File: src/rtl/pc_report_tx_if.sv
// Byte stream from the report transmitter toward the PC link.
// The master drives valid/data; the slave returns ready.
interface pc_report_tx_if;
  logic       pc_rsp_valid;
  logic [7:0] pc_rsp_data;
  logic       pc_rsp_ready;

  modport master (output pc_rsp_valid, output pc_rsp_data, input pc_rsp_ready);
  modport slave  (input pc_rsp_valid, input pc_rsp_data, output pc_rsp_ready);
endinterface

File: src/rtl/pc_report_tx.sv
// Snapshots test-result statistics on request and streams them to the PC
// as a 22-byte checksummed frame over a valid/ready byte interface.
module pc_report_tx #(
  parameter logic [7:0]  HDR_BYTE       = 8'hA5,
  parameter logic [7:0]  FRAME_TYPE     = 8'h52,
  parameter int unsigned TIMEOUT_CYCLES = 1024
) (
  input  logic                  clk,
  input  logic                  rst,
  input  logic                  report_req,
  input  logic [15:0]           error_count,
  input  logic [31:0]           min_latency,
  input  logic [31:0]           max_latency,
  input  logic [31:0]           average_latency,
  input  logic [31:0]           throughput,
  pc_report_tx_if.master        pc_rsp,
  output logic                  busy,
  output logic                  tx_done,
  output logic                  tx_abort,
  output logic [7:0]            drop_count
);

  localparam int unsigned PAYLOAD_BYTES = 18;
  localparam int unsigned IDX_W         = 5;
  localparam int unsigned STALL_W       = (TIMEOUT_CYCLES < 2) ? 1 : $clog2(TIMEOUT_CYCLES + 1);
  localparam logic [7:0]         LEN_BYTE   = 8'(PAYLOAD_BYTES);
  localparam logic [IDX_W-1:0]   IDX_LAST   = IDX_W'(PAYLOAD_BYTES - 1);
  localparam logic [STALL_W-1:0] STALL_LAST = STALL_W'((TIMEOUT_CYCLES == 0) ? 0 : TIMEOUT_CYCLES - 1);

  typedef enum logic [2:0] {S_IDLE, S_HDR, S_TYPE, S_LEN, S_PAYLOAD, S_CSUM} state_t;

  state_t                          state, state_nxt;
  logic [IDX_W-1:0]                idx;
  logic [PAYLOAD_BYTES-1:0][7:0]   snap;
  logic [7:0]                      csum;
  logic [STALL_W-1:0]              stall_cnt;
  logic                            valid_c;
  logic [7:0]                      data_c;
  logic                            xfer;
  logic                            stalled;
  logic                            timeout_hit;
  logic                            accept;

  assign xfer        = valid_c && pc_rsp.pc_rsp_ready;
  assign stalled     = valid_c && !pc_rsp.pc_rsp_ready;
  assign timeout_hit = (TIMEOUT_CYCLES != 0) && stalled && (stall_cnt == STALL_LAST);
  assign accept      = (state == S_IDLE) && report_req;

  assign pc_rsp.pc_rsp_valid = valid_c;
  assign pc_rsp.pc_rsp_data  = data_c;

  // State register
  always_ff @(posedge clk or posedge rst) begin
    if (rst) state <= S_IDLE;
    else     state <= state_nxt;
  end

  // Next-state logic; a timeout overrides any progress
  always_comb begin
    state_nxt = state;
    unique case (state)
      S_IDLE:    if (report_req) state_nxt = S_HDR;
      S_HDR:     if (xfer) state_nxt = S_TYPE;
      S_TYPE:    if (xfer) state_nxt = S_LEN;
      S_LEN:     if (xfer) state_nxt = S_PAYLOAD;
      S_PAYLOAD: if (xfer && (idx == IDX_LAST)) state_nxt = S_CSUM;
      S_CSUM:    if (xfer) state_nxt = S_IDLE;
      default:   state_nxt = S_IDLE;
    endcase
    if (timeout_hit) state_nxt = S_IDLE;
  end

  // Output decode: every non-idle state presents exactly one byte
  always_comb begin
    valid_c = 1'b0;
    data_c  = 8'h00;
    busy    = 1'b0;
    unique case (state)
      S_IDLE:    data_c = 8'h00;
      S_HDR:     data_c = HDR_BYTE;
      S_TYPE:    data_c = FRAME_TYPE;
      S_LEN:     data_c = LEN_BYTE;
      S_PAYLOAD: data_c = snap[IDX_LAST - idx];
      S_CSUM:    data_c = csum;
      default:   data_c = 8'h00;
    endcase
    busy    = (state != S_IDLE);
    valid_c = busy;
  end

  // Snapshot, payload index and running checksum (HDR excluded)
  always_ff @(posedge clk or posedge rst) begin
    if (rst) begin
      snap <= '0;
      idx  <= '0;
      csum <= 8'h00;
    end else begin
      if (accept) begin
        snap <= {error_count, min_latency, max_latency, average_latency, throughput};
        csum <= 8'h00;
      end else if (xfer && (state inside {S_TYPE, S_LEN, S_PAYLOAD})) begin
        csum <= csum + data_c;
      end
      if (state != S_PAYLOAD)   idx <= '0;
      else if (xfer)            idx <= (idx == IDX_LAST) ? '0 : idx + IDX_W'(1);
    end
  end

  // Stall counter for the abort timeout
  always_ff @(posedge clk or posedge rst) begin
    if (rst)                                stall_cnt <= '0;
    else if (!stalled || timeout_hit)       stall_cnt <= '0;
    else if (TIMEOUT_CYCLES != 0)           stall_cnt <= stall_cnt + STALL_W'(1);
  end

  // Status pulses and saturating drop counter
  always_ff @(posedge clk or posedge rst) begin
    if (rst) begin
      tx_done    <= 1'b0;
      tx_abort   <= 1'b0;
      drop_count <= 8'h00;
    end else begin
      tx_done  <= (state == S_CSUM) && xfer;
      tx_abort <= timeout_hit;
      if (report_req && busy && (drop_count != 8'hFF))
        drop_count <= drop_count + 8'h01;
    end
  end

endmodule

File: src/flat_wrapper.sv
// flat-port wrapper written by rule: the top's interface ports become plain ports
module pc_report_tx_flat 
#(
  parameter logic [7:0]  HDR_BYTE       = 8'hA5,
  parameter logic [7:0]  FRAME_TYPE     = 8'h52,
  parameter int unsigned TIMEOUT_CYCLES = 1024
)
  (clk, rst, report_req, error_count, min_latency, max_latency, average_latency, throughput, busy, tx_done, tx_abort, drop_count, pc_rsp_pc_rsp_valid, pc_rsp_pc_rsp_data, pc_rsp_pc_rsp_ready);
  pc_report_tx_if pc_rsp_i ();
  input  logic clk;
  input  logic rst;
  input  logic report_req;
  input  logic [15:0] error_count;
  input  logic [31:0] min_latency;
  input  logic [31:0] max_latency;
  input  logic [31:0] average_latency;
  input  logic [31:0] throughput;
  output logic busy;
  output logic tx_done;
  output logic tx_abort;
  output logic [7:0] drop_count;
  output wire logic [$bits(pc_rsp_i.pc_rsp_valid)-1:0] pc_rsp_pc_rsp_valid;
  output wire logic [$bits(pc_rsp_i.pc_rsp_data)-1:0] pc_rsp_pc_rsp_data;
  input wire logic [$bits(pc_rsp_i.pc_rsp_ready)-1:0] pc_rsp_pc_rsp_ready;
  assign pc_rsp_pc_rsp_valid = pc_rsp_i.pc_rsp_valid;
  assign pc_rsp_pc_rsp_data = pc_rsp_i.pc_rsp_data;
  assign pc_rsp_i.pc_rsp_ready = pc_rsp_pc_rsp_ready;
  pc_report_tx #(.HDR_BYTE(HDR_BYTE), .FRAME_TYPE(FRAME_TYPE), .TIMEOUT_CYCLES(TIMEOUT_CYCLES)) u_core (.clk(clk), .rst(rst), .report_req(report_req), .error_count(error_count), .min_latency(min_latency), .max_latency(max_latency), .average_latency(average_latency), .throughput(throughput), .pc_rsp(pc_rsp_i), .busy(busy), .tx_done(tx_done), .tx_abort(tx_abort), .drop_count(drop_count));
endmodule
File: config.mk
export PLATFORM = asap7
export DESIGN_NAME = pc_report_tx_flat
export DESIGN_NICKNAME = d
export VERILOG_FILES = /design/src/rtl/pc_report_tx_if.sv /design/src/rtl/pc_report_tx.sv /design/src/flat_wrapper.sv
export SDC_FILE = /design/constraint.sdc
export NUM_CORES = 1
export LEC_CHECK = 0
export ABC_AREA = 0
export ABC_CLOCK_PERIOD_IN_PS = 317
export BUFFER_PORTS_ARGS = -buffer_cell BUFx2_ASAP7_75t_R
export CORE_MARGIN = 1
export CORE_UTILIZATION = 53
export CORNER = BC
export DETAILED_ROUTE_END_ITERATION = 16
export PLACE_DENSITY_LB_ADDON = 0.2
export SYNTH_ARGS = -nofsm -noshare
export SYNTH_HDL_FRONTEND = slang
export SYNTH_SLANG_ARGS = --single-unit
File: constraint.sdc
# times in ps, capacitances in fF
create_clock -name clk -period 317 [get_ports clk]
set_input_delay 15.85 -clock clk [delete_from_list [all_inputs] [get_ports clk]]
set_output_delay 15.85 -clock clk [all_outputs]
set_load 2 [all_outputs]
# [Yosys cells after proc, flatten, opt, wreduce, memory -nomap -nowiden]
# Cells that the tools add are included.
[op_classes] muxes=17 n_reduce_logical=18 n_addsub=5 eq_ne=15 magnitude_cmp=1
[op_table] cell="$bmux W8 S5" n=1
[op_table] cell="$pmux W8 S5" n=1
[op_table] cell="$mux W8" n=3
[op_table] cell="$mux W3" n=7
[op_table] cell="$pmux W3 S6" n=1
[op_table] cell="$mux W5" n=3
[op_table] cell="$ne A3 B1 Y1 const B" n=5
[op_table] cell="$add A11 B1 Y11 const B" n=1
[op_table] cell="$eq A11 B10 Y1 const B" n=1
[op_table] cell="$mux W11" n=1
[op_table] cell="$logic_and A1 B1 Y1" n=9
[op_table] cell="$add A8 B1 Y8 const B" n=1
[op_table] cell="$add A8 B8 Y8" n=1
[op_table] cell="$ne A8 B8 Y1 const B" n=1
[op_table] cell="$eq A3 B2 Y1 const B" n=2
[op_table] cell="$eq A3 B3 Y1 const B" n=2
[op_table] cell="$lt A5 B6 Y1 const B" n=1
[op_table] cell="$reduce_and A6 Y1" n=1
[op_table] cell="$reduce_bool A3 Y1" n=2
[op_table] cell="$add A5 B1 Y5 const B" n=1
[op_table] cell="$eq A5 B5 Y1 const B" n=1
[op_table] cell="$sub A5 B5 Y5 const A" n=1
[op_table] cell="$reduce_bool A2 Y1" n=2
[op_table] cell="$eq A3 B1 Y1 const B" n=1
[op_table] cell="other kinds (5)" n=6
[word_totals] register_bits=181 wordCells=81 out_inout_bits=20

# [Depth between registers and ports, before layout]
# Gate-level depths: netlist of run 1.
[logic_depth] word_depth=7 ltp_mapped=15 depth_no_buf=13

# [Least setup slack after synthesis of run 1]
# OpenSTA, ideal clock, no wires.
[synth_timing] path_type="flip-flop to flip-flop" from="reg u_core.idx[3]" to="reg u_core.csum[6]" t_arrival_ps=341.3 path_stages_with_launch=16 setup_time_ps=5.3 slack_ps=-29.6 cell_sequence="DFFASRHQNx1 -> BUFx6f -> AND3x1 -> BUFx6f -> XNOR2x1 -> AND2x2 -> AO33x2 -> OA21x2 -> INVx1 -> FAx1 -> INVx1 -> MAJx2 -> AO221x2 -> OA211x2 -> OR5x1 -> AO22x2"
[synth_between] elab_chain_len=7
[synth_rtl] element="start: declaration" line_no="pc_report_tx.sv:33" text="logic [IDX_W-1:0] idx;"
[synth_rtl] element="start signal: assignment" line_no="pc_report_tx.sv:105" text="else if (xfer) idx <= (idx == IDX_LAST) ? '0 : idx + IDX_W'(1);"
[synth_rtl] element="$sub A5 B5 Y5" line_no="pc_report_tx.sv:83" text="S_PAYLOAD: data_c = snap[IDX_LAST - idx];"
[synth_rtl] element="$bmux W8 S5" line_no="pc_report_tx.sv:83"
[synth_rtl] element="$mux W8 (not written as such)" line_no="pc_report_tx.sv:83"
[synth_rtl] element="$pmux W8 S5" line_no="pc_report_tx.sv:78" text="unique case (state)"
[synth_rtl] element="$add A8 B8 Y8" line_no="pc_report_tx.sv:102" text="csum <= csum + data_c;"
[synth_rtl] element="$mux W8" line_no="pc_report_tx.sv:101" text="end else if (xfer && (state inside {S_TYPE, S_LEN, S_PAYLOAD})) begin"
[synth_rtl] element="$mux W8" line_no="pc_report_tx.sv:98" text="if (accept) begin"
[synth_rtl] element="end signal: assignment" line_no="pc_report_tx.sv:102"
[synth_rtl] element="end: declaration" line_no="pc_report_tx.sv:35" text="logic [7:0] csum;"
# No other way between the ends. The select of a mux whose other input is x is not followed.
# A chain may end at the register's enable or synchronous reset.

# [Worst setup path in the final report of run 1]
[layout_timing] from="reg u_core.idx[0]" to="reg u_core.csum[6]"
# Same word-level chain as after synthesis.

==> flow_summary.json, run 1 <==
{
  "outcome": "finished, violations left",
  "violations": "hold timing, setup timing",
  "dpl_cell_area_sq_um": 177.8,
  "m2_length_mm": 1.376,
  "dieArea_sq_um": 353.8,
  "mostFrequentLayoutCells": "BUFx2 (702), DFFASRHQNx1 (181), TIEHIx1 (181)",
  "static-leakage-power_uw": 0.1363,
  "route.detailed.drc": 0,
  "setup_viol_count_final": 12,
  "synth_ff_type": "DFFASRHQNx1",
  "finalNonFillerCells": 2139,
  "tightest_slew_ps": 227.0,
  "clock_path_buffers": 2,
  "drv_slew": 0,
  "wl_m3_mm": 2.513,
  "post_drt_via_cell_ratio": 6.858,
  "relSlewSlack_pct": 29.06,
  "grt_setup_unrepaired": "yes",
  "dieHeight_um": 18.81,
  "layout.nets": 2153,
  "synthArstFlopShare_pct": 100.0,
  "power.density_nw_per_um2": 24750,
  "area_growth_pct": 51.93,
  "yosysUniqueCellTypes": 45,
  "period_minus_slack_ps": 352.8,
  "peakVddDrop_mv": 9.208,
  "num_io_pins": 168,
  "layout_commonest_cell": "BUFx2",
  "reg2reg_slack_ps": -36,
  "clk_latency_ps": 66,
  "start_util_pct": 54.32,
  "yosys_warnings": 1,
  "cp_max_fo": 8,
  "cts_buffers": 17,
  "grt_pass1_vias": 12192,
  "synth_area_per_cell_sq_um": 0.1439,
  "cts_tree": "done",
  "worst_path_max_delay_cell": "DFFASRHQNx1",
  "cts.clk_slew.worst_paths_ps": 14,
  "maxCapViolCount": 0,
  "m4_length_um": 555,
  "synthCells": 1041,
  "grt_usage_pct": 13.39,
  "worst_hold_slack_ps": -3.249,
  "port-buffer-count": 167,
  "grt_max_degree": 88,
  "critPathMaxStageDelay_ps": 58,
  "critical_path_class": "flip-flop to flip-flop",
  "overflow": 0,
  "fmax_mhz": 2834,
  "netlist_area_sq_um": 149.8,
  "timing_hold_violations_final": 2,
  "drive_above_1_share_pct": 59.05,
  "fp.coreArea_sq_um": 275.7,
  "fin_ws_ps": -35.80,
  "crit_required_ps": 376,
  "rows": 61,
  "htreeDepth": 4,
  "drtIter0Drc": 436,
  "drt-total-wl_mm": 4.603,
  "pre_cts_ws_ps": -27.91,
  "critPathTopFamily": "compound AO/OA/AOI/OAI gates",
  "dp_hpwl_mm": 2.536,
  "ys_seq_area_share_pct": 45.81,
  "min_period_over_period_pct": 111.3,
  "crit_buf_inv": 4,
  "fin_skew_ps": 4.845,
  "die_w_um": 18.81,
  "fin_util_pct": 82.53,
  "hold_path.class": "input pin to async pin",
  "vias": 14670,
  "end_kind": "flip-flop",
  "synth-seq-cells": 181,
  "root_buffer": "BUFx4",
  "clock-sinks": 181,
  "fin_area_sq_um": 227.5,
  "wl_per_cell_um": 2.152,
  "start_kind": "flip-flop",
  "arrival_ps": 412,
  "ant_nets": 0,
  "grt_pass1_wl_mm": 6.183,
  "dp_cells": 1543,
  "diodes": 0,
  "dr.pass1.iters": 4,
  "gp_congestion": 0.5834,
  "crit_chain": "BUFx6f, BUFx6f, NAND2x1, OA211x2, OR3x1, AO33x2, OA21x2, INVx2, FAx1, INVx1, MAJx2, AO221x2, OA211x2, OR5x1, AO22x2"
}
==> flip-flops by register name, summed over array words and instances (netlist names) <==
signal	count
u_core.snap	144
u_core.drop_count	8
u_core.stall_cnt	11
u_core.csum	8
u_core.tx_done	1
u_core.tx_abort	1
u_core.idx	5
u_core.state	3
==> kinds of logic (layout without fill, tap and decap cells) <==
group,count (synthesis),after routing,share of synthesized area [%]
AO/OA/AOI/OAI,314,314,22.83
XOR/XNOR,16,16,1.733
adder cells (fa/ha/maj),2,2,0.2239
buffers and inverters,131,927,5.656
flip-flops,181,181,45.81
other,1,181,0.02921
AND/OR/NAND/NOR,396,396,23.71
==> worst paths after layout <==
| kind | depth (start not counted) | endpoint | from |
|---|---|---|---|
| setup / recovery | 15 | u_core.csum[6]$_DFFE_PP0P_ | u_core.idx[0]$_DFFE_PP0P_ |
| hold / removal | 5 | u_core.snap[1]$_DFFE_PP0P_ | rst |
| setup reg to reg | 15 | u_core.csum[6]$_DFFE_PP0P_ | u_core.idx[0]$_DFFE_PP0P_ |
| hold reg to reg | 1 | u_core.drop_count[7]$_DFFE_PP0P_ | u_core.drop_count[7]$_DFFE_PP0P_ |
| max in group asynchronous | 6 | u_core.snap[141]$_DFFE_PP0P_ | rst |
| min in group clk | 5 | u_core.snap[82]$_DFFE_PP0P_ | max_latency[18] |
==> worst reg2reg max path, stage by stage (launching register included) <==
cell         delay [ps]
DFFASRHQNx1          58
BUFx6f               25
BUFx6f               15
NAND2x1              10
OA211x2              21
OR3x1                12
AO33x2               24
OA21x2               20
INVx2                 7
FAx1                 16
INVx1                14
MAJx2                22
AO221x2              31
OA211x2              29
OR5x1                26
AO22x2               19
==> area by class of cell <==
class | instances | area (sq um)
Inverter | 63 | 2.945
Clock inverter | 13 | 2.362
Sequential cell | 181 | 68.61
Multi-Input combinational cell | 728 | 73.19
Tap cell | 122 | 3.558
Tie cell | 181 | 7.917
Timing Repair Buffer | 832 | 65.27
Clock buffer | 19 | 3.674
Fill cell | 1032 | 48.17
==> layer usage <==
layer,up-vias,GRT usage (%),part of all wire (%)
M2,7806,29.81,30
M4,149,3.126,12
M3,1435,28.93,55
M1,5275,-,-
M6,2,0,0
M5,3,3.278,3.3
M7,-,0.1263,0.087
==> timing repair <==
item | 4_1_cts | 5_1_grt
pin swaps | 24 | 8
hold buffers | 322 | 217
gates cloned | 3 | 1
hold endpoints to repair | 234 | 184
setup buffers | 16 | 5
setup endpoints to repair | 11 | 13
gates resized for setup | 38 | 8
==> report_power, final <==
| group | internal (uW) | total [uW] | switching (uW) |
|---|---|---|---|
| clock | 355 | 732 | 377 |
| combinational | 1820 | 3150 | 1330 |
| sequential | 1420 | 1750 | 334 |
| total | 3590 | 5630 | 2040 |
==> cell usage after synthesis, types with 3 or more instances <==
cell type	number	area share (%)
AOI22x1	9	0.88
NOR2x1	21	1.2
INVx1	59	1.7
AOI221x1	6	0.82
BUFx2	53	2.6
OA211x2	25	1.9
OA21x2	159	11
OR3x1	33	1.9
XNOR2x2	11	1.2
NAND2x1	177	10
NOR3x1	3	0.32
DFFASRHQNx1	181	46
AND4x1	7	0.48
OAI21x1	13	1.0
AOI21x1	9	0.70
AND3x1	37	2.2
AO32x1	11	0.86
OR4x1	7	0.48
INVx2	3	0.12
AO22x2	3	0.29
AO21x1	60	3.5
NAND3x1	3	0.32
OR2x2	35	2.0
BUFx3	9	0.53
AO22x1	7	0.61
XOR2x2	3	0.32
OR5x1	3	0.23
AND2x2	66	3.9
BUFx6f	5	0.49
==> per-stage QoR <==
stage                     power [uW]  setup TNS (ps)
final                           5631          -273.2
after global routing            5751          -381.3
after CTS                       5334          -240.3
after detailed placement        4152          -83.51
after global placement          4127          -69.32
after floorplan                 3714          -35.26
No activity file was read; power rests on OpenSTA's default activity.
==> run 2: changes to the inputs <==
Settings changed: CORE_UTILIZATION 53 to 54, CTS_BUF_LIST set to BUFx4_ASAP7_75t_R BUFx8_ASAP7_75t_R.
==> flow_summary.json, run 2 (synthesized netlist as in run 1, its figures left out) <==
{
  "outcome": "finished, violations left",
  "violations": "setup timing",
  "fp.coreArea_sq_um": 273.0,
  "cts_tree": "done",
  "static-leakage-power_uw": 0.1297,
  "grt_max_degree": 61,
  "area_growth_pct": 45.20,
  "pre_cts_ws_ps": -20.80,
  "layout.nets": 2044,
  "die_w_um": 18.65,
  "dieArea_sq_um": 347.9,
  "start_kind": "flip-flop",
  "critPathMaxStageDelay_ps": 47,
  "power.density_nw_per_um2": 25060,
  "crit_buf_inv": 5,
  "fmax_mhz": 2870,
  "diodes": 0,
  "mostFrequentLayoutCells": "BUFx2 (586), DFFASRHQNx1 (181), TIEHIx1 (181)",
  "grt_pass1_wl_mm": 6.025,
  "r2r.worst_path.cells": 16,
  "grt_usage_pct": 13.42,
  "root_buffer": "BUFx4",
  "clk_latency_ps": 62,
  "route.detailed.drc": 0,
  "tns_ps": -250.8,
  "cp_max_fo": 5,
  "maxCapViolCount": 0,
  "relSlewSlack_pct": 60.01,
  "crit_required_ps": 374,
  "ant_nets": 0,
  "finalNonFillerCells": 2030,
  "largest_register_ffs": 144,
  "dp_cells": 1553,
  "critical_path_class": "flip-flop to flip-flop",
  "drtIter0Drc": 343,
  "top_regs": "u_core.snap x144, u_core.stall_cnt x11",
  "layout_commonest_cell": "BUFx2",
  "overflow": 0,
  "worst_hold_slack_ps": 1.454,
  "fin_ws_ps": -31.44,
  "nFillCells": 1119,
  "clock-sinks": 181,
  "dr.pass1.iters": 4,
  "cts_buffers": 17,
  "drt-total-wl_mm": 4.220,
  "port-buffer-count": 167,
  "htreeDepth": 4,
  "wl_per_cell_um": 2.079,
  "period_minus_slack_ps": 348.4,
  "timing_hold_violations_final": 0,
  "cp.depth": 16,
  "vias": 13812,
  "critPathTopFamily": "compound AO/OA/AOI/OAI gates",
  "hold_path.class": "input pin to flip-flop",
  "grt_setup_unrepaired": "yes",
  "crit_chain": "BUFx6f, BUFx4f, BUFx6f, NAND2x1, OA211x2, OR3x1, AO33x2, OA21x2, INVx2, FAx1, INVx1, MAJx2, AO221x2, OA211x2, OR5x1, AO22x2",
  "grt_pass1_vias": 12517,
  "arrival_ps": 405,
  "cts.clk_slew.worst_paths_ps": 16,
  "hold_depth": 5,
  "end_kind": "flip-flop",
  "worst_path_max_delay_cell": "DFFASRHQNx1",
  "seqCellArea_sq_um": 68.61,
  "post_drt_via_cell_ratio": 6.804,
  "finalPower_uw": 5450,
  "drive_above_1_share_pct": 56.60,
  "min_period_over_period_pct": 109.9,
  "peakVddDrop_mv": 12.60,
  "gp_congestion": 0.5905,
  "drv_slew": 0,
  "start_util_pct": 54.85,
  "regMostFlops": "u_core.snap",
  "num_io_pins": 168,
  "tightest_slew_ps": 128.0,
  "dp_hpwl_mm": 2.556,
  "clock_path_buffers": 2,
  "rows": 61,
  "setup_viol_count_final": 11,
  "multi_input_area_sq_um": 72.97,
  "fin_skew_ps": 5.084,
  "dieHeight_um": 18.65
}
[run 2: cell count changes in the layout (fill, tap and decap cells not counted), moves of 2 or more]
cell	before	now
BUFx2	702	586
BUFx8	0	18
BUFx10	17	0
BUFx3	98	104
BUFx6f	22	26
CKINVDCx5p33	4	0
INVx2	5	8
INVx4	6	4
[run 2: routing by layer]
| metal | global-route usage [%] | routed length, um | share of wire [%] | vias up |
|---|---|---|---|---|
| M3 | 29.30 | 2279 | 54 | 1192 |
| M1 | - | - | - | 5057 |
| M5 | 3.677 | 136 | 3.2 | 0 |
| M4 | 3.466 | 514 | 12 | 140 |
| M7 | 0 | 0 | 0 | - |
| M6 | 0 | 0 | 0 | 0 |
| M2 | 29.04 | 1289 | 31 | 7423 |
[run 2: final cells by class]
class	count	area share, %
sequential	181	31.55
tie	181	3.641
clock buffer	21	1.589
inverter	63	1.334
clock inverter	11	0.4090
multi-input combinational	728	33.56
tap	122	1.636
timing repair buffer	723	26.28
[run 2: final timing paths]
kind                       slack (ps)                          endpoint                              from
setup / recovery                  -31        u_core.csum[6]$_DFFE_PP0P_         u_core.idx[0]$_DFFE_PP0P_
hold / removal                      1       u_core.snap[17]$_DFFE_PP0P_                    throughput[17]
setup reg to reg                  -31        u_core.csum[6]$_DFFE_PP0P_         u_core.idx[0]$_DFFE_PP0P_
hold reg to reg                    43  u_core.drop_count[7]$_DFFE_PP0P_  u_core.drop_count[7]$_DFFE_PP0P_
max in group asynchronous         210       u_core.snap[85]$_DFFE_PP0P_                               rst
min in group asynchronous           7       u_core.snap[10]$_DFFE_PP0P_                               rst
[run 2: power breakdown]
| part | switching, uW | internal [uW] | leakage (uW) |
|---|---|---|---|
| sequential | 330 | 1420 | 0.0218 |
| clock | 330 | 299 | 0.00360 |
| combinational | 1290 | 1790 | 0.104 |
[run 2: tightest hold or removal path: stages]
cell    delay (ps)
BUFx2           10
BUFx2           12
BUFx2           12
OR2x2           15
OA21x2          11
[run 2: timing repair]
action,in CTS,in global routing
hold buffers,321,102
cloned,1,0
pin swaps,12,8
setup buffers,11,10
hold endpoints to repair,209,107
endpoints found under the setup margin,10,12
gates resized for setup,20,10
[run 2: per-stage QoR]
step | instance area [sq um] | utilization (%)
6_report | 217.5 | 79.64
5_1_grt | 217.5 | 79.64
4_1_cts | 208.6 | 76.38
3_5_place_dp | 178.7 | 65.46
3_3_place_gp | 178.7 | 65.46
2_1_floorplan | 157.7 | -
==> run 3: changes to the inputs <==
Settings changed: ABC_CLOCK_PERIOD_IN_PS 317 to 330, CORE_UTILIZATION 54 to 60.
Clock period 317 ps to 330 ps, I/O delays scaled along.
==> flow_summary.json, run 3 (synthesized netlist as in run 1, its figures left out) <==
{
  "grt_setup_unrepaired": "yes",
  "maxCapViolCount": 0,
  "largest_register_ffs": 144,
  "fin_skew_ps": 6.635,
  "cts_tree": "done",
  "dr.pass1.iters": 6,
  "area_growth_pct": 48.45,
  "violations": "hold timing, setup timing",
  "clk_latency_ps": 64,
  "mostFrequentLayoutCells": "BUFx2 (663), DFFASRHQNx1 (181), TIEHIx1 (181)",
  "worst_hold_slack_ps": -4.260,
  "period_minus_slack_ps": 356.2,
  "fin_ws_ps": -26.17,
  "layout.nets": 2101,
  "arrival_ps": 414,
  "crit_chain": "BUFx3, AND2x4, XNOR2x2, AND2x4, AO33x2, OA21x2, INVx2, FAx1, INVx1, MAJx2, AO221x2, OA211x2, OR5x1, AO22x2",
  "finalNonFillerCells": 2081,
  "diodes": 0,
  "vias": 15843,
  "rows": 58,
  "dieHeight_um": 17.80,
  "drtIter0Drc": 498,
  "post_drt_via_cell_ratio": 7.613,
  "min_period_over_period_pct": 107.9,
  "num_io_pins": 168,
  "drive_above_1_share_pct": 57.96,
  "grt_pass1_vias": 12640,
  "worst_path_max_delay_cell": "DFFASRHQNx1",
  "cp_max_fo": 5,
  "grt_pass1_wl_mm": 6.487,
  "top_regs": "u_core.snap x144, u_core.stall_cnt x11",
  "reg2reg_slack_ps": -26,
  "root_buffer": "BUFx4",
  "tightest_slew_ps": 263.1,
  "dieArea_sq_um": 316.8,
  "critPathTopFamily": "compound AO/OA/AOI/OAI gates",
  "crit_required_ps": 388,
  "wl_per_cell_um": 2.605,
  "clock_path_buffers": 2,
  "dp_cells": 1537,
  "htreeDepth": 4,
  "peakVddDrop_mv": 10.16,
  "fp.coreArea_sq_um": 246.9,
  "die_w_um": 17.80,
  "drt-total-wl_mm": 5.422,
  "dp_hpwl_mm": 2.539,
  "cts.clk_slew.worst_paths_ps": 17,
  "critPathMaxStageDelay_ps": 55,
  "port-buffer-count": 167,
  "setup_viol_count_final": 9,
  "drv_slew": 0,
  "clock-sinks": 181,
  "power.density_nw_per_um2": 24230,
  "static-leakage-power_uw": 0.1306,
  "end_kind": "flip-flop",
  "crit_top_cell": "AND2x4",
  "critical_path_class": "flip-flop to flip-flop",
  "overflow": 0,
  "grt_usage_pct": 15.85,
  "start_kind": "flip-flop",
  "layout_commonest_cell": "BUFx2",
  "grt_max_degree": 81,
  "outcome": "finished, violations left",
  "regMostFlops": "u_core.snap",
  "start_util_pct": 60.65,
  "route.detailed.drc": 0,
  "fin_util_pct": 90.04,
  "ant_nets": 0,
  "pre_cts_ws_ps": -14.56,
  "cts_buffers": 17,
  "gp_congestion": 0.6001,
  "relSlewSlack_pct": 17.79,
  "hold_path.class": "input pin to async pin",
  "timing_hold_violations_final": 1,
  "crit_buf_inv": 3,
  "fmax_mhz": 2808
}
==> run 3: what timing repair did <==
action | 4_1_cts | 5_1_grt
pin swaps | 18 | 8
resized for setup | 25 | 6
hold buffers | 318 | 177
endpoints found under the hold margin | 230 | 185
setup endpoints to repair | 8 | 11
cloned | 1 | 0
setup buffers | 11 | 7
==> run 3: routing by layer <==
metal / up-vias / wire length [um] / global-route usage (%) / part of all wire (%)
M4: 350 / 965 / 4.069 / 18
M6: 0 / 0 / 0 / 0
M7: - / 0 / 0 / 0
M1: 5171 / - / - / -
M3: 2335 / 2750 / 34.99 / 51
M5: 0 / 342 / 3.979 / 6.3
M2: 7987 / 1365 / 34.32 / 25
==> run 3: final timing paths <==
kind                                              start                            to  cells after the start
max reg2reg                   u_core.idx[1]$_DFFE_PP0P_    u_core.csum[6]$_DFFE_PP0P_                     14
min in group clk                         error_count[5]  u_core.snap[133]$_DFFE_PP0P_                      5
max in group asynchronous                           rst  u_core.snap[111]$_DFFE_PP0P_                      6
min reg2reg                u_core.snap[132]$_DFFE_PP0P_  u_core.snap[132]$_DFFE_PP0P_                      1
max                           u_core.idx[1]$_DFFE_PP0P_    u_core.csum[6]$_DFFE_PP0P_                     14
min                                                 rst    u_core.snap[4]$_DFFE_PP0P_                      5
==> run 3: cell type report <==
cell class	instances	area, sq um
tie cells	181	7.917
fillers	584	24.60
clock inverters	14	2.989
flip-flops and latches	181	68.61
well taps	116	3.383
clock buffers	18	3.076
repair buffers	780	60.46
multi-input cells	728	72.97
inverters	63	2.916
==> run 3: power breakdown <==
part	total, uW	internal (uW)	switching [uW]
Combinational	3020	1690	1330
Clock	655	280	375
Sequential	1710	1360	349
Total	5390	3330	2060
==> run 3: worst min-delay path, stage by stage <==
cell and delay (ps):
BUFx2 11, BUFx2 12, BUFx2 12, BUFx2 14
INVx4 17
==> run 3: per-stage QoR <==
step	power (uW)	cell area (sq um)	TNS, ps
after floorplan	3568	157.7	-4.273
after global placement	3960	177.4	-15.61
after detailed placement	3989	177.4	-27.81
after CTS	5023	208.7	-48.86
after global routing	5459	222.3	-205.8
final	5387	222.3	-161.5
